===== config.mk =====
export PLATFORM = ihp-sg13g2
export DESIGN_NAME = playback_sequencer
export DESIGN_NICKNAME = d
export VERILOG_FILES = /design/src/rtl/playback_sequencer.sv
export SDC_FILE = /design/constraint.sdc
export NUM_CORES = 1
export LEC_CHECK = 0
export ABC_CLOCK_PERIOD_IN_PS = 1920
export BUFFER_PORTS_ARGS = -buffer_cell sg13g2_buf_2
export CAP_MARGIN = 20
export CORE_AREA = 20 20 259 262
export CTS_CLUSTER_SIZE = 8
export DETAILED_ROUTE_END_ITERATION = 16
export DIE_AREA = 0 0 279 282
export PLACE_DENSITY_LB_ADDON = 0.3
export SKIP_LAST_GASP = 1
export SLEW_MARGIN = 20
export SYNTH_ARGS = -nofsm -noshare
export SYNTH_HDL_FRONTEND = slang
export SYNTH_SLANG_ARGS = --single-unit

===== constraint.sdc =====
create_clock -name clk -period 1.92 [get_ports clk]
set_input_delay 0.096 -clock clk [delete_from_list [all_inputs] [get_ports clk]]
set_output_delay 0.096 -clock clk [all_outputs]
set_load 0.03 [all_outputs]

===== src/rtl/playback_sequencer.sv =====
// rtl/playback_sequencer.sv - record-then-replay entry buffer with timed display per entry
// Define PLAYBACK_LOOP_EN to let the loop input replay the buffer continuously.
module playback_sequencer #(
  parameter int DATA_W = 8,
  parameter int DEPTH  = 16,
  parameter int TICK_W = 24
) (
  input  logic                       clk,
  input  logic                       reset,
  input  logic                       save,
  input  logic                       execute,
  input  logic                       stop,
  input  logic                       loop,
  input  logic [DATA_W-1:0]          data_in,
  input  logic [TICK_W-1:0]          period,
  output logic [DATA_W-1:0]          data_out,
  output logic                       data_valid,
  output logic                       busy,
  output logic                       empty,
  output logic                       full,
  output logic [$clog2(DEPTH+1)-1:0] count,
  output logic                       overflow
);

  localparam int CW = $clog2(DEPTH+1);
  localparam int AW = $clog2(DEPTH);

  typedef enum logic [2:0] {IDLE, SAVING, WAITING, READ, DISPLAY} state_t;

  state_t              state_q, state_d;
  logic [CW-1:0]       count_q, count_d;
  logic [CW-1:0]       rd_ptr_q, rd_ptr_d;
  logic [TICK_W-1:0]   timer_q, timer_d;
  logic                overflow_q, overflow_d;
  logic [DATA_W-1:0]   data_out_q, data_out_d;
  logic                data_valid_q, data_valid_d;
  logic                busy_q, busy_d;
  logic [DATA_W-1:0]   save_data_q, save_data_d;
  logic                stop_pend_q, stop_pend_d;
  logic [DATA_W-1:0]   mem [DEPTH];

  logic                full_w, empty_w, loop_en;
  logic [TICK_W-1:0]   period_eff;

  assign full_w     = (count_q == CW'(DEPTH));
  assign empty_w    = (count_q == '0);
  assign period_eff = (period == '0) ? TICK_W'(1) : period;

`ifdef PLAYBACK_LOOP_EN
  assign loop_en = loop;
`else
  logic loop_unused;
  assign loop_unused = loop;
  assign loop_en     = 1'b0;
`endif

  always_comb begin
    state_d      = state_q;
    count_d      = count_q;
    rd_ptr_d     = rd_ptr_q;
    timer_d      = timer_q;
    overflow_d   = overflow_q;
    data_out_d   = data_out_q;
    save_data_d  = save_data_q;
    stop_pend_d  = stop_pend_q;
    case (state_q)
      IDLE: begin
        if (save) begin
          save_data_d = data_in;
          state_d     = SAVING;
        end
      end
      SAVING: begin
        count_d = count_q + CW'(1);
        state_d = WAITING;
      end
      WAITING: begin
        if (save && !full_w) begin
          save_data_d = data_in;
          state_d     = SAVING;
        end else begin
          if (save) overflow_d = 1'b1;
          if ((execute || full_w) && !empty_w) state_d = READ;
        end
      end
      READ: begin
        data_out_d  = mem[rd_ptr_q[AW-1:0]];
        rd_ptr_d    = rd_ptr_q + CW'(1);
        timer_d     = period_eff;
        stop_pend_d = stop;
        state_d     = DISPLAY;
      end
      DISPLAY: begin
        stop_pend_d = 1'b0;
        // A stop seen during READ is held so it still aborts on the first display cycle.
        if (stop || stop_pend_q) begin
          rd_ptr_d = '0;
          state_d  = WAITING;
        end else if (timer_q == TICK_W'(1)) begin
          if (rd_ptr_q != count_q) begin
            state_d = READ;
          end else if (loop_en) begin
            rd_ptr_d = '0;
            state_d  = READ;
          end else begin
            count_d    = '0;
            rd_ptr_d   = '0;
            overflow_d = 1'b0;
            state_d    = IDLE;
          end
        end else begin
          timer_d = timer_q - TICK_W'(1);
        end
      end
      default: state_d = IDLE;
    endcase
    data_valid_d = (state_d == DISPLAY);
    busy_d       = (state_d == READ) || (state_d == DISPLAY);
  end

  always_ff @(posedge clk) begin
    if (reset) begin
      state_q      <= IDLE;
      count_q      <= '0;
      rd_ptr_q     <= '0;
      timer_q      <= '0;
      overflow_q   <= 1'b0;
      data_out_q   <= '0;
      data_valid_q <= 1'b0;
      busy_q       <= 1'b0;
      save_data_q  <= '0;
      stop_pend_q  <= 1'b0;
    end else begin
      state_q      <= state_d;
      count_q      <= count_d;
      rd_ptr_q     <= rd_ptr_d;
      timer_q      <= timer_d;
      overflow_q   <= overflow_d;
      data_out_q   <= data_out_d;
      data_valid_q <= data_valid_d;
      busy_q       <= busy_d;
      save_data_q  <= save_data_d;
      stop_pend_q  <= stop_pend_d;
    end
  end

  always_ff @(posedge clk) begin
    if (!reset && state_q == SAVING) mem[count_q[AW-1:0]] <= save_data_q;
  end

  assign data_out   = data_out_q;
  assign data_valid = data_valid_q;
  assign busy       = busy_q;
  assign empty      = empty_w;
  assign full       = full_w;
  assign count      = count_q;
  assign overflow   = overflow_q;

endmodule


# == Yosys cells after proc, flatten, opt, wreduce, memory -nomap -nowiden ==
# Memory sizes are Yosys's and may differ from the RTL's. A register that Yosys moved wholly into a read port is not among the register bits.
# Cells that the tools add are included.
# op_classes
n_mux,29
n_eq_ne,19
add_sub_neg,3
reduce_logical,21
# ops
op,count
2-to-1 mux 24 bit,3
one-hot mux 24 bit (2 select lines),1
equality test 24 x 1 -> 1 bit (second input constant),1
logical NOT 24 bit,1
subtractor 24 x 1 -> 24 bit (second input constant),1
2-to-1 mux 5 bit,4
one-hot mux 5 bit (2 select lines),2
2-to-1 mux 8 bit,2
!= test 2 bit (second input constant),8
one-hot mux 8 bit (2 select lines),1
2-to-1 mux 3 bit,5
one-hot mux 3 bit (5 select lines),1
adder 5 x 1 -> 5 bit (second input constant),2
equality test 3 x 2 -> 1 bit (second input constant),3
AND reduction 3 bit,3
nonzero test 2 bit,4
2-to-1 mux 1 bit,7
equality test 3 bit (second input constant),2
!= test 3 bit (second input constant),2
AND reduction 6 bit,1
equality test 5 bit (second input constant),1
logical NOT 5 bit,1
!= test 5 bit,1
one-hot mux 1 bit (2 select lines),2
other kinds (7),13
# totals
ram_bits,128
n_memories,1
output_inout_bits,18
wordCells,82
regBits,49
in_bits,38
# mem_list
memory,words,width,read_ports,rd_clocked_by_memory_dff,wr,line_no,rtl
mem,16,8,1,1,1,40,logic [DATA_W-1:0] mem [DEPTH];

# == Longest topological paths before layout ==
# Gate-level depths: netlist of the first run.
# depth
depth_word,8
ltp_mapped,10
depth_no_buf,6

# == Least setup slack after synthesis of the first run ==
# No wires, ideal clock.
# synth_timing
path_type,register to register
from,"reg count_q[3], in the netlist count[3]"
to,reg save_data_q[0]
stages_incl_launch_ff,10
arrival_ps,1336
setup_time_ps,122
path_slack_ps,462
required_ps,1798
path_buffers,3
synth_period_minus_slack_ps,1458
cell_sequence,dfrbpq_1 buf_4 nor4_1 and2_1 buf_1 nand2_1 nand3_1 buf_4 mux2_1 nor2b_1
# synth_between
elab_chain_cells,5
# synth_rtl
element,line_no,rtl
from (decl),31,"logic [CW-1:0] count_q, count_d;"
from (signal assigned),135,count_q <= count_d;
equality test 5 bit,45,assign full_w = (count_q == CW'(DEPTH));
via full,20,"output logic full,"
logical NOT 1 bit,78,if (save && !full_w) begin
logical AND 1 bit,78,
!= test 2 bit (no source line),--,
AND reduction 3 bit (no source line),--,
to (signal assigned),142,save_data_q <= save_data_d;
to (decl),38,"logic [DATA_W-1:0] save_data_q, save_data_d;"
# The timed path passes the listed nets, and every way through them passes these cells.
# A chain may end at the register's enable or synchronous reset.

# == Worst setup path in the final report of the first run ==
# layout_timing
from,reg timer_q[4]
to,reg timer_q[9]
# layout_between
elab_chain_cells,4
word_cells_on_any_way,7
cone_classes,1 x add/sub; 2 x eq/ne; 3 x mux; 1 x reduce/logical
# layout_rtl
element,line_no,rtl
from (decl),33,"logic [TICK_W-1:0] timer_q, timer_d;"
from (signal assigned),137,timer_q <= timer_d;
subtractor 24 x 1 -> 24 bit,112,timer_d = timer_q - TICK_W'(1);
2-to-1 mux 24 bit,99,end else if (timer_q == TICK_W'(1)) begin
2-to-1 mux 24 bit,96,if (stop || stop_pend_q) begin
one-hot mux 24 bit (2 select lines),66,case (state_q)
# Several ways; a longest one is shown, not always the timed one. The select of a mux whose other input is x is not followed.

==> summary.txt, run 1 <==
Critical path
  • Nature of the critical path startpoint: register
  • Category of the critical setup timing path: register to register
  • Highest-delay cell along the critical path: or4_2
  • Longest individual stage delay on the worst path: about 290 ps
  • Critical path buffers and inverters: 1
  • Sequence of cells on the critical path: nor4_2, nand4_1, or4_2, a21oi_2, buf_2, o21ai_1, a21oi_1
  • Register-to-register setup slack: about 240 ps
  • Crit-path max FO: 8
  • CP delay by family, top: simple AND/OR/NAND/NOR gates
  • Nature of the critical path endpoint: register
  • Required arrival time at the worst endpoint: 2170 ps
  • Arrival time reported for the critical path endpoint: 1930 ps

Cells and area
  • Antenna cells: 0
  • P&R area growth vs syn: 21.8%
  • Share of cells above drive strength 1: between 10% and 20%
  • Reg area: roughly 9000 um2
  • Highest-count cells in the layout ignoring fill and taps: dfrbpq_1, tiehi, mux2_1, buf_1, buf_2
  • Total of fill cells in the finished design: roughly 3500
  • Number of standard cells in the layout, taps in and fillers out: 1122
  • Multi-input gate area in the final layout: ~7000 um2
  • Total number of nets in the final design: 1154

Synthesis
  • Sequential element share of the synthesized area: ~53%
  • Synthesis warning total: 1
  • Syn Std Cell Area: 17000 um2
  • Post-synthesis cell type count: 34
  • Mean area per synthesized cell: ~21 um2
  • Yosys reg bits: roughly 180
  • Count of mapped cells out of synthesis: 795

Die
  • Number of placed I/O pins: 56
  • Total die area: a little under 80000 um2
  • Vert. Die Dim: 282 um
  • Tap Cells: 0
  • Starting utilization of the core area: about 30%
  • Number of rows in the core area: 63
  • Standard cell core area: about 57000 um2
  • Width of the die: between 200 and 300 um

GRT
  • GR Metal2 Demand/Resource: between 10% and 20%
  • Total routing usage reported by global routing: under 10%
  • Congestion Overflow GR: 0
  • First-pass GRT wire length: slightly below 50 mm
  • Via count of the first global-routing pass: just under 7000
  • Global route hottest layer: Metal2
  • Metal3 demand-to-capacity share in global routing: 9.22%
  • GR Layer Usage Metal4: 0%
  • Pin count of the biggest net entering global routing: 17
  • Antenna violations before repair: 0

CTS
  • CTS tree: built
  • CTS clock-pin slew for the worst setup and hold paths: approximately 30 ps
  • Maximum buffer depth of the clock tree: 3
  • Clock buffer count from CTS: between 40 and 50
  • Clock sink total: 184
  • Count of H-tree levels built during CTS: 5
  • Clock insertion delay at the later pin of the skew report: 380 ps
  • Clk root buf: buf_8
  • Post-CTS resize count: 0

Drt
  • Length of routed Metal4 wiring: roughly 180 um
  • Count of antenna-violating nets left after detailed routing: 0
  • Routed wire length: roughly 33 mm
  • Final routed wire length divided by cell count: approximately 29 um
  • Post-route Metal2 wirelength: 17.3 mm
  • 1st-iter DRT viols: ~220
  • Metal3 wirelength from detailed routing: 15.2 mm
  • DRC viols: 0
  • Number of iterations in the first detailed-routing pass: 4
  • Number of vias in the routed layout: around 6400
  • Via count normalized by instance count: roughly 5.7

Placement
  • Final estimated routing congestion in global placement: 0.476
  • Number of instances in the placed design: just over 1000
  • I/O Buffers: 54
  • Post-detail-place hpwl: between 20 and 25 mm

Power
  • Worst supply voltage drop on vdd: roughly 9.9 mV
  • Pwr per Cell Area: about 460 nW/um2
  • Static Leakage: between 2000 and 2500 nW

Timing
  • Fin. max-slew vios: 0
  • RSZ-0062 raised after global routing: false
  • Final min period: 1680 ps
  • Worst slew slack as a fraction of its limit: 84.1%
  • Slew at the pin with the worst max-slew slack: approximately 400 ps
  • Final setup violation count: 0
  • Final worst-path cycle share: 87.5%
  • Number of max-fanout violations in the final report: 1
  • Setup TNS: 0 ps
  • Final worst clock skew: between 10 and 15 ps
  • Maximum achievable frequency: between 500 and 600 MHz
  • Final Hold Viols: 0

Outcome
  • Run status: finished, violations left
  • Failing checks: fanout limit

Run
  • Max cap viols: 0

Hold path
  • Classification of the worst-slack hold path: input pin to register
## synth_stat cells
cell / n / area (um2)
tiehi: 1 / 7.26
nand3_1: 12 / 109
mux2_1: 156 / 2830
and2_1: 8 / 72.6
nor3_1: 16 / 145
a21oi_2: 1 / 14.5
mux2_2: 1 / 20.0
a21o_1: 8 / 102
mux4_1: 32 / 1220
a21oi_1: 45 / 408
xnor2_1: 5 / 72.6
nand2b_1: 7 / 63.5
and3_1: 2 / 25.4
nor4_2: 6 / 131
a22oi_1: 11 / 119
nand2_1: 62 / 450
buf_1: 57 / 414
nor2_1: 42 / 305
nand4_1: 4 / 43.5
buf_4: 13 / 189
or2_1: 7 / 63.5
dfrbpq_1: 184 / 9010
nand2_2: 1 / 10.9
o21ai_1: 39 / 354
inv_1: 22 / 120
or4_1: 3 / 43.5
nor4_1: 12 / 131
nor2b_1: 14 / 127
or3_1: 3 / 38.1
buf_8: 5 / 118
or4_2: 2 / 32.7
a221oi_1: 7 / 102
or2_2: 1 / 10.9
buf_2: 6 / 54.4
## state kept, by name (all words and copies together) (netlist names)
name / cells
busy: 1
count: 5
data_out: 8
mem: 128
overflow: 1
rd_ptr_q: 5
save_data_q: 8
state_q: 3
stop_pend_q: 1
timer_q: 24
## layer usage
layer,vias to the layer above,part of all wire [%]
Metal4,0,0.56
Metal5,-,0
Metal1,3466,-
Metal2,2923,53
Metal3,56,47
## worst register-to-register path: cells and delay by family (launching register included)
kind / cells / stage delay [ps]
flip-flops: 1 / 200
AND/OR/NAND/NOR: 3 / 790
AO/OA/AOI/OAI: 3 / 360
buffers and inverters: 1 / 190
## final cells by class
cell class | instances | share of cell area [%]
clock buffer | 49 | 7.28
multi-input combinational | 507 | 34.1
tie | 184 | 6.47
timing repair buffer | 168 | 7.72
sequential | 184 | 43.6
clock inverter | 8 | 0.211
inverter | 22 | 0.580
## per-stage QoR
stage / total power, mW / setup WS [ps] / hold WS [ps] / instance area, um2 / util, %
2_1_floorplan: 5.71 / 462 / 202 / 18300 / -
3_3_place_gp: 5.83 / 269 / 291 / 18700 / 32.9
3_5_place_dp: 5.83 / 216 / 292 / 18700 / 32.9
4_1_cts: 9.58 / 198 / 1.28 / 20600 / 36.3
5_1_grt: 9.81 / 32.2 / 8.21 / 20700 / 36.4
6_report: 9.54 / 240 / 29.2 / 20700 / 36.4
## cell families (layout without fill, tap and decap cells)
group	count (synthesis)	after routing	share of synthesized area [%]
AND/OR/NAND/NOR	202	202	10.6
multiplexers	189	189	24.0
flip-flops	184	184	53.2
AO/OA/AOI/OAI	111	111	6.48
buffers and inverters	103	247	5.27
XOR/XNOR	5	5	0.428
other	1	184	0.0428
## worst paths after layout
kind | from | end | cells past startpoint
worst min register to register | data_out[1] | data_out[1] | 2
worst min-delay path | period[7] | timer_q[7] | 5
worst max register to register | timer_q[4] | timer_q[9] | 7
worst max-delay path | timer_q[4] | timer_q[9] | 7
## power by group
| group | switching, mW | internal [mW] |
|---|---|---|
| Sequential | 0.0359 | 5.31 |
| Combinational | 0.252 | 0.220 |
| Clock | 1.24 | 2.49 |
## what timing repair did
action                                  in CTS  in global routing
endpoints found under the setup margin       0                  0
hold buffers                                25                  2
endpoints found under the hold margin       26                  2
setup buffers                                0                  0
No activity file was read; power rests on OpenSTA's default activity.
==> run 2, diff against run 1 <==
--- a/config.mk
+++ b/config.mk
@@ -6,8 +6,7 @@
 export NUM_CORES = 1
 export LEC_CHECK = 0
 export ABC_CLOCK_PERIOD_IN_PS = 1920
-export BUFFER_PORTS_ARGS = -buffer_cell sg13g2_buf_2
-export CAP_MARGIN = 20
+export BUFFER_PORTS_ARGS = -buffer_cell sg13g2_buf_4
 export CORE_AREA = 20 20 259 262
 export CTS_CLUSTER_SIZE = 8
 export DETAILED_ROUTE_END_ITERATION = 16
==> run 2 against run 1 <==
The flow still finishes with violations (fanout limit). Non-clock buffer count decreased by 4. Clock skew decreased by 5.1 ps. Cell area rose by 1.2%. Sequential share of layout area fell by 0.51 points. Via count down 0.99%. Utilization rose by 0.43 points. Critical path depth is the same. Setup slack improved by 13 ps. Critical path type unchanged. Largest power group unchanged.
==> summary.txt, run 2 (synthesized netlist as in run 1, its figures left out) <==
Drt
  • Via count normalized by instance count: 5.71 (-0.64%)
  • Metal3 wirelength from detailed routing: 14.9 mm (-2.3%)
  • DRC viols: 0 (unchanged)
  • 1st-iter DRT viols: 277 (+28%)
  • Count of antenna-violating nets left after detailed routing: 0 (unchanged)
  • Max Used Layer: Metal4
  • Post-route Metal2 wirelength: 17.2 mm (-0.60%)
  • Final routed wire length divided by cell count: 28.8 um (-1.1%)
  • Number of iterations in the first detailed-routing pass: 4 (unchanged)
  • Length of routed Metal4 wiring: 150 um (-18%)
  • Routed wire length: 32.2 mm (-1.5%)
  • Number of vias in the routed layout: 6381 (-0.99%)

GRT
  • First-pass GRT wire length: 49.0 mm (-0.44%)
  • Pin count of the biggest net entering global routing: 17 (unchanged)
  • Antenna violations before repair: 0 (unchanged)
  • Total routing usage reported by global routing: 5.42% (-0.036 points)
  • Via count of the first global-routing pass: 6754 (-1.4%)
  • Congestion Overflow GR: 0 (unchanged)

Cells and area
  • P&R area growth vs syn: 23.2%
  • Share of cells above drive strength 1: 11.4% (-0.23 points)
  • Total of fill cells in the finished design: 3478 (-1.3%)
  • Highest-count cells in the layout ignoring fill and taps: dfrbpq_1, tiehi, mux2_1, buf_1, nand2_1
  • Core occupancy in the finished layout: 36.8% (+0.43 points)
  • Number of flip-flops in the largest register: 128 (unchanged)
  • Reg area: 9010 um2 (unchanged)
  • Post-layout instance area: 20900 um2 (+1.2%)
  • Multi-input gate area in the final layout: 7040 um2 (unchanged)
  • Total number of nets in the final design: 1150 (-0.35%)
  • Number of standard cells in the layout, taps in and fillers out: 1118 (-0.36%)
  • Antenna cells: 0 (unchanged)

CTS
  • Post-CTS Setup Inserts: 0 (unchanged)
  • Clock sink total: 184 (unchanged)
  • Maximum buffer depth of the clock tree: 3 (unchanged)
  • CTS clock-pin slew for the worst setup and hold paths: 30 ps (about the same)
  • CTS tree: built
  • Clk root buf: buf_8
  • Clock buffer count from CTS: 49 (unchanged)
  • Count of H-tree levels built during CTS: 5 (unchanged)
  • Clock insertion delay at the later pin of the skew report: 380 ps (about the same)

Die
  • Vert. Die Dim: 282 um (unchanged)
  • Tap Cells: 0 (unchanged)
  • Total die area: 78700 um2 (unchanged)
  • Width of the die: 279 um (unchanged)
  • Number of placed I/O pins: 56 (unchanged)
  • Number of rows in the core area: 63 (unchanged)
  • Standard cell core area: 56800 um2 (unchanged)
  • Starting utilization of the core area: 29.9% (unchanged)

Timing
  • RSZ-0062 raised after global routing: false
  • Setup TNS: 0 ps (unchanged)
  • Worst slew slack as a fraction of its limit: 83.8% (-0.24 points)
  • Final Hold Viols: 0 (unchanged)
  • Final min period: 1670 ps (-12.9 ps)
  • Maximum achievable frequency: 600 MHz (+0.78%)
  • Final worst clock skew: 9.64 ps (-5.14 ps)
  • Number of max-fanout violations in the final report: 1 (unchanged)
  • Final hold slack: 25.2 ps (-3.92 ps)
  • Fin. max-slew vios: 0 (unchanged)
  • Final setup violation count: 0 (unchanged)
  • Final worst-path cycle share: 86.8% (-0.67 points)
  • Final worst slack: 253 ps (+12.9 ps)
  • Slew at the pin with the worst max-slew slack: 406 ps (+5.94 ps)

Outcome
  • Failing checks: fanout limit
  • Run status: finished, violations left

Placement
  • Post-detail-place hpwl: 24.0 mm (-1.0%)
  • Final estimated routing congestion in global placement: 0.476 (about the same)
  • Pre-CTS worst setup slack: 253 ps (+36.8 ps)
  • I/O Buffers: 54 (unchanged)
  • Number of instances in the placed design: 1035 (-0.29%)
  • Area post-placement: 18900 um2 (+1.4%)

Power
  • Total design power: 9.56 mW (+0.24%)
  • Pwr per Cell Area: 457 nW/um2 (-0.94%)
  • Static Leakage: 2380 nW (-0.16%)
  • Worst supply voltage drop on vdd: 6.79 mV (-31%)

Critical path
  • Nature of the critical path endpoint: register
  • Arrival time reported for the critical path endpoint: 1910 ps (-20 ps)
  • Nature of the critical path startpoint: register
  • Category of the critical setup timing path: register to register
  • Required arrival time at the worst endpoint: 2160 ps (about the same)
  • Crit-path max FO: 8 (unchanged)

Run
  • Max cap viols: 0 (unchanged)

Hold path
  • Classification of the worst-slack hold path: input pin to register
run 2: where the power goes:
group          switching (mW)  total, mW  internal [mW]
logic                   0.252      0.489          0.237
clock network            1.24       3.72           2.48
registers              0.0415       5.35           5.31
run 2: per-layer routing:
metal | up-vias | GRT usage, %
Metal2 | 2883 | 12.9
Metal5 | - | 0
Metal4 | 0 | 0
Metal1 | 3462 | -
Metal3 | 36 | 9.06
run 2: critical path, cell delays in order, from the launching register on:
cell	delay, ps
dfrbpq_1	220
nor4_2	230
nand4_1	250
or4_2	280
a21oi_2	200
buf_2	190
o21ai_1	90
a21oi_1	80
run 2: worst paths after layout:
kind / startpoint / to / slack [ps] / cells past startpoint
hold reg to reg: rd_ptr_q[4] / rd_ptr_q[4] / 290 / 1
setup / recovery: timer_q[8] / timer_q[8] / 250 / 7
setup reg to reg: timer_q[8] / timer_q[8] / 250 / 7
hold / removal: period[5] / timer_q[5] / 30 / 4
run 2: area by class of cell:
type / instances / area share [%]
Multi-Input combinational cell: 507 / 33.7
Sequential cell: 184 / 43.1
Timing Repair Buffer: 164 / 8.80
Clock inverter: 8 / 0.208
Tie cell: 184 / 6.39
Clock buffer: 49 / 7.20
Inverter: 22 / 0.573
run 2: what timing repair did:
action	CTS	global route
hold buffers	26	0
gates resized for setup	0	0
hold endpoints to repair	26	0
==> run 3, diff against run 2 <==
--- a/config.mk
+++ b/config.mk
@@ -11,7 +11,6 @@
 export CTS_CLUSTER_SIZE = 8
 export DETAILED_ROUTE_END_ITERATION = 16
 export DIE_AREA = 0 0 279 282
-export PLACE_DENSITY_LB_ADDON = 0.3
 export SKIP_LAST_GASP = 1
 export SLEW_MARGIN = 20
 export SYNTH_ARGS = -nofsm -noshare
==> constraint.sdc (replaced) <==
create_clock -name clk -period 1.92 [get_ports clk]
set_input_delay 0.384 -clock clk [delete_from_list [all_inputs] [get_ports clk]]
set_output_delay 0.384 -clock clk [all_outputs]
set_load 0.03 [all_outputs]
==> run 3 against run 2 <==
The flow still finishes with violations (fanout limit). Cell area decreased by 1.9%. Routed wire length shrank 1.4%. Global-route usage about the same. Largest power group unchanged.
==> summary.txt, run 3 (synthesized netlist as in run 1, its figures left out) <==
Outcome
  • Run status: finished, violations left
  • Failing checks: fanout limit

GRT
  • Total routing usage reported by global routing: 5.41% (-0.0084 points)
  • First-pass GRT wire length: 49.3 mm (+0.71%)
  • Pin count of the biggest net entering global routing: 17 (unchanged)
  • Congestion Overflow GR: 0 (unchanged)
  • Antenna violations before repair: 0 (unchanged)
  • Via count of the first global-routing pass: 6801 (+0.70%)

CTS
  • Clock insertion delay at the later pin of the skew report: 370 ps (about the same)
  • Number of buffers inserted by hold repair at cts: 0 (-100%)
  • Clk root buf: buf_8
  • Post-CTS resize count: 0 (unchanged)
  • Clock buffer count from CTS: 49 (unchanged)
  • Post-CTS Setup Inserts: 0 (unchanged)
  • Maximum buffer depth of the clock tree: 3 (unchanged)
  • Count of H-tree levels built during CTS: 5 (unchanged)
  • Clock sink total: 184 (unchanged)
  • CTS clock-pin slew for the worst setup and hold paths: 30 ps (about the same)
  • CTS tree: built

Timing
  • RSZ-0062 raised after global routing: false
  • Final worst-path cycle share: 90.2% (+3.4 points)
  • Setup TNS: 0 ps (unchanged)
  • Fin. max-slew vios: 0 (unchanged)
  • Final min period: 1730 ps (+64.6 ps)
  • Slew at the pin with the worst max-slew slack: 368 ps (-37.9 ps)
  • Final setup violation count: 0 (unchanged)
  • Maximum achievable frequency: 577 MHz (-3.7%)
  • Worst slew slack as a fraction of its limit: 85.3% (+1.5 points)
  • Number of max-fanout violations in the final report: 1 (unchanged)
  • Final Hold Viols: 0 (unchanged)
  • Final worst clock skew: 5.58 ps (-4.06 ps)

Cells and area
  • Share of cells above drive strength 1: 11.3% (-0.046 points)
  • Total of fill cells in the finished design: 3520 (+1.2%)
  • Highest-count cells in the layout ignoring fill and taps: dfrbpq_1, tiehi, mux2_1, buf_1, nand2_1
  • Multi-input gate area in the final layout: 7040 um2 (unchanged)
  • Antenna cells: 0 (unchanged)
  • Number of standard cells in the layout, taps in and fillers out: 1096 (-2.0%)
  • Total number of nets in the final design: 1128 (-1.9%)
  • P&R area growth vs syn: 20.9%
  • Reg area: 9010 um2 (unchanged)
  • Number of flip-flops in the largest register: 128 (unchanged)

Die
  • Tap Cells: 0 (unchanged)
  • Number of placed I/O pins: 56 (unchanged)
  • Standard cell core area: 56800 um2 (unchanged)
  • Width of the die: 279 um (unchanged)
  • Vert. Die Dim: 282 um (unchanged)
  • Total die area: 78700 um2 (unchanged)
  • Number of rows in the core area: 63 (unchanged)
  • Starting utilization of the core area: 29.9% (unchanged)

Critical path
  • Worst setup path endpoint: timer_q[12]
  • Nature of the critical path endpoint: register
  • Nature of the critical path startpoint: register
  • Terminus of the critical flop-to-flop path: timer_q[12]
  • Timing startpoint of the critical path: timer_q[8]
  • Required arrival time at the worst endpoint: 2160 ps (about the same)
  • Register-to-register setup slack: 190 ps (-60 ps)
  • Crit-path max FO: 8 (unchanged)
  • Worst r2r path cells: 7 (unchanged)
  • R2r startpoint: timer_q[8]
  • Arrival time reported for the critical path endpoint: 1980 ps (+70 ps)
  • Category of the critical setup timing path: register to register

Power
  • Static Leakage: 2390 nW (+0.46%)
  • Pwr per Cell Area: 463 nW/um2 (+1.2%)
  • Worst supply voltage drop on vdd: 7.95 mV (+17%)

Drt
  • DRC viols: 0 (unchanged)
  • Number of iterations in the first detailed-routing pass: 4 (unchanged)
  • 1st-iter DRT viols: 343 (+24%)
  • Final routed wire length divided by cell count: 28.9 um (+0.54%)
  • Count of antenna-violating nets left after detailed routing: 0 (unchanged)
  • Number of vias in the routed layout: 6404 (+0.36%)
  • Routed wire length: 31.7 mm (-1.4%)
  • Via count normalized by instance count: 5.84 (+2.4%)

Placement
  • Post-detail-place hpwl: 23.8 mm (-0.74%)
  • Final estimated routing congestion in global placement: 0.475 (-0.23%)
  • Number of instances in the placed design: 1039 (+0.39%)
  • I/O Buffers: 54 (unchanged)

Run
  • Max cap viols: 0 (unchanged)

Hold path
  • Hold Startpoint: stop
  • Classification of the worst-slack hold path: input pin to register
==> run 3: cell types whose count changed in the layout (fill, tap and decap cells not counted) <==
cell,change
dlygate4sd3_1,-26
buf_1,+7
buf_2,-5
buf_4,+2
==> run 3: worst min-delay path by stage <==
| stage | cells after the start | slack (ps) | endpoint |
|---|---|---|---|
| floorplan | 1 | 270 | rd_ptr_q[4] |
| global placement | 1 | 280 | rd_ptr_q[4] |
| detailed placement | 2 | 290 | data_out[6] |
| CTS | 3 | 160 | stop_pend_q |
| global route | 3 | 170 | stop_pend_q |
| finish | 3 | 190 | stop_pend_q |
==> run 3: area by class of cell <==
cell class,count,share of cell area [%]
timing repair buffer,142,7.07
tie,184,6.51
inverter,22,0.584
clock inverter,8,0.212
sequential,184,43.9
multi-input combinational,507,34.3
clock buffer,49,7.33
==> run 3: critical path: stages (launching register included) <==
cell	delay [ps]
dfrbpq_1	220
nor4_2	230
nand4_1	260
or4_2	290
a21oi_2	190
buf_1	220
o21ai_1	110
a21oi_1	80
==> run 3: per-stage QoR <==
step	hold slack [ps]	util (%)	power, mW	setup WS, ps	area [um2]
after floorplan	271	-	5.71	462	18300
after global placement	284	33.4	5.84	207	19000
after detailed placement	295	33.4	5.84	197	19000
after CTS	164	36.1	9.53	175	20500
after global routing	174	36.1	9.76	13.5	20500
final	194	36.1	9.49	188	20500
==> run 3: power breakdown <==
group          total (mW)  switching (mW)  internal [mW]
combinational       0.455           0.246          0.209
sequential           5.35          0.0385           5.31
clock                3.69            1.21           2.48
total                9.49            1.49           8.00
==> run 3: per-layer routing <==
metal	GRT usage (%)	wire (um)
Metal5	0	7
Metal4	0.0592	597
Metal3	8.90	14400
Metal2	13.1	16700
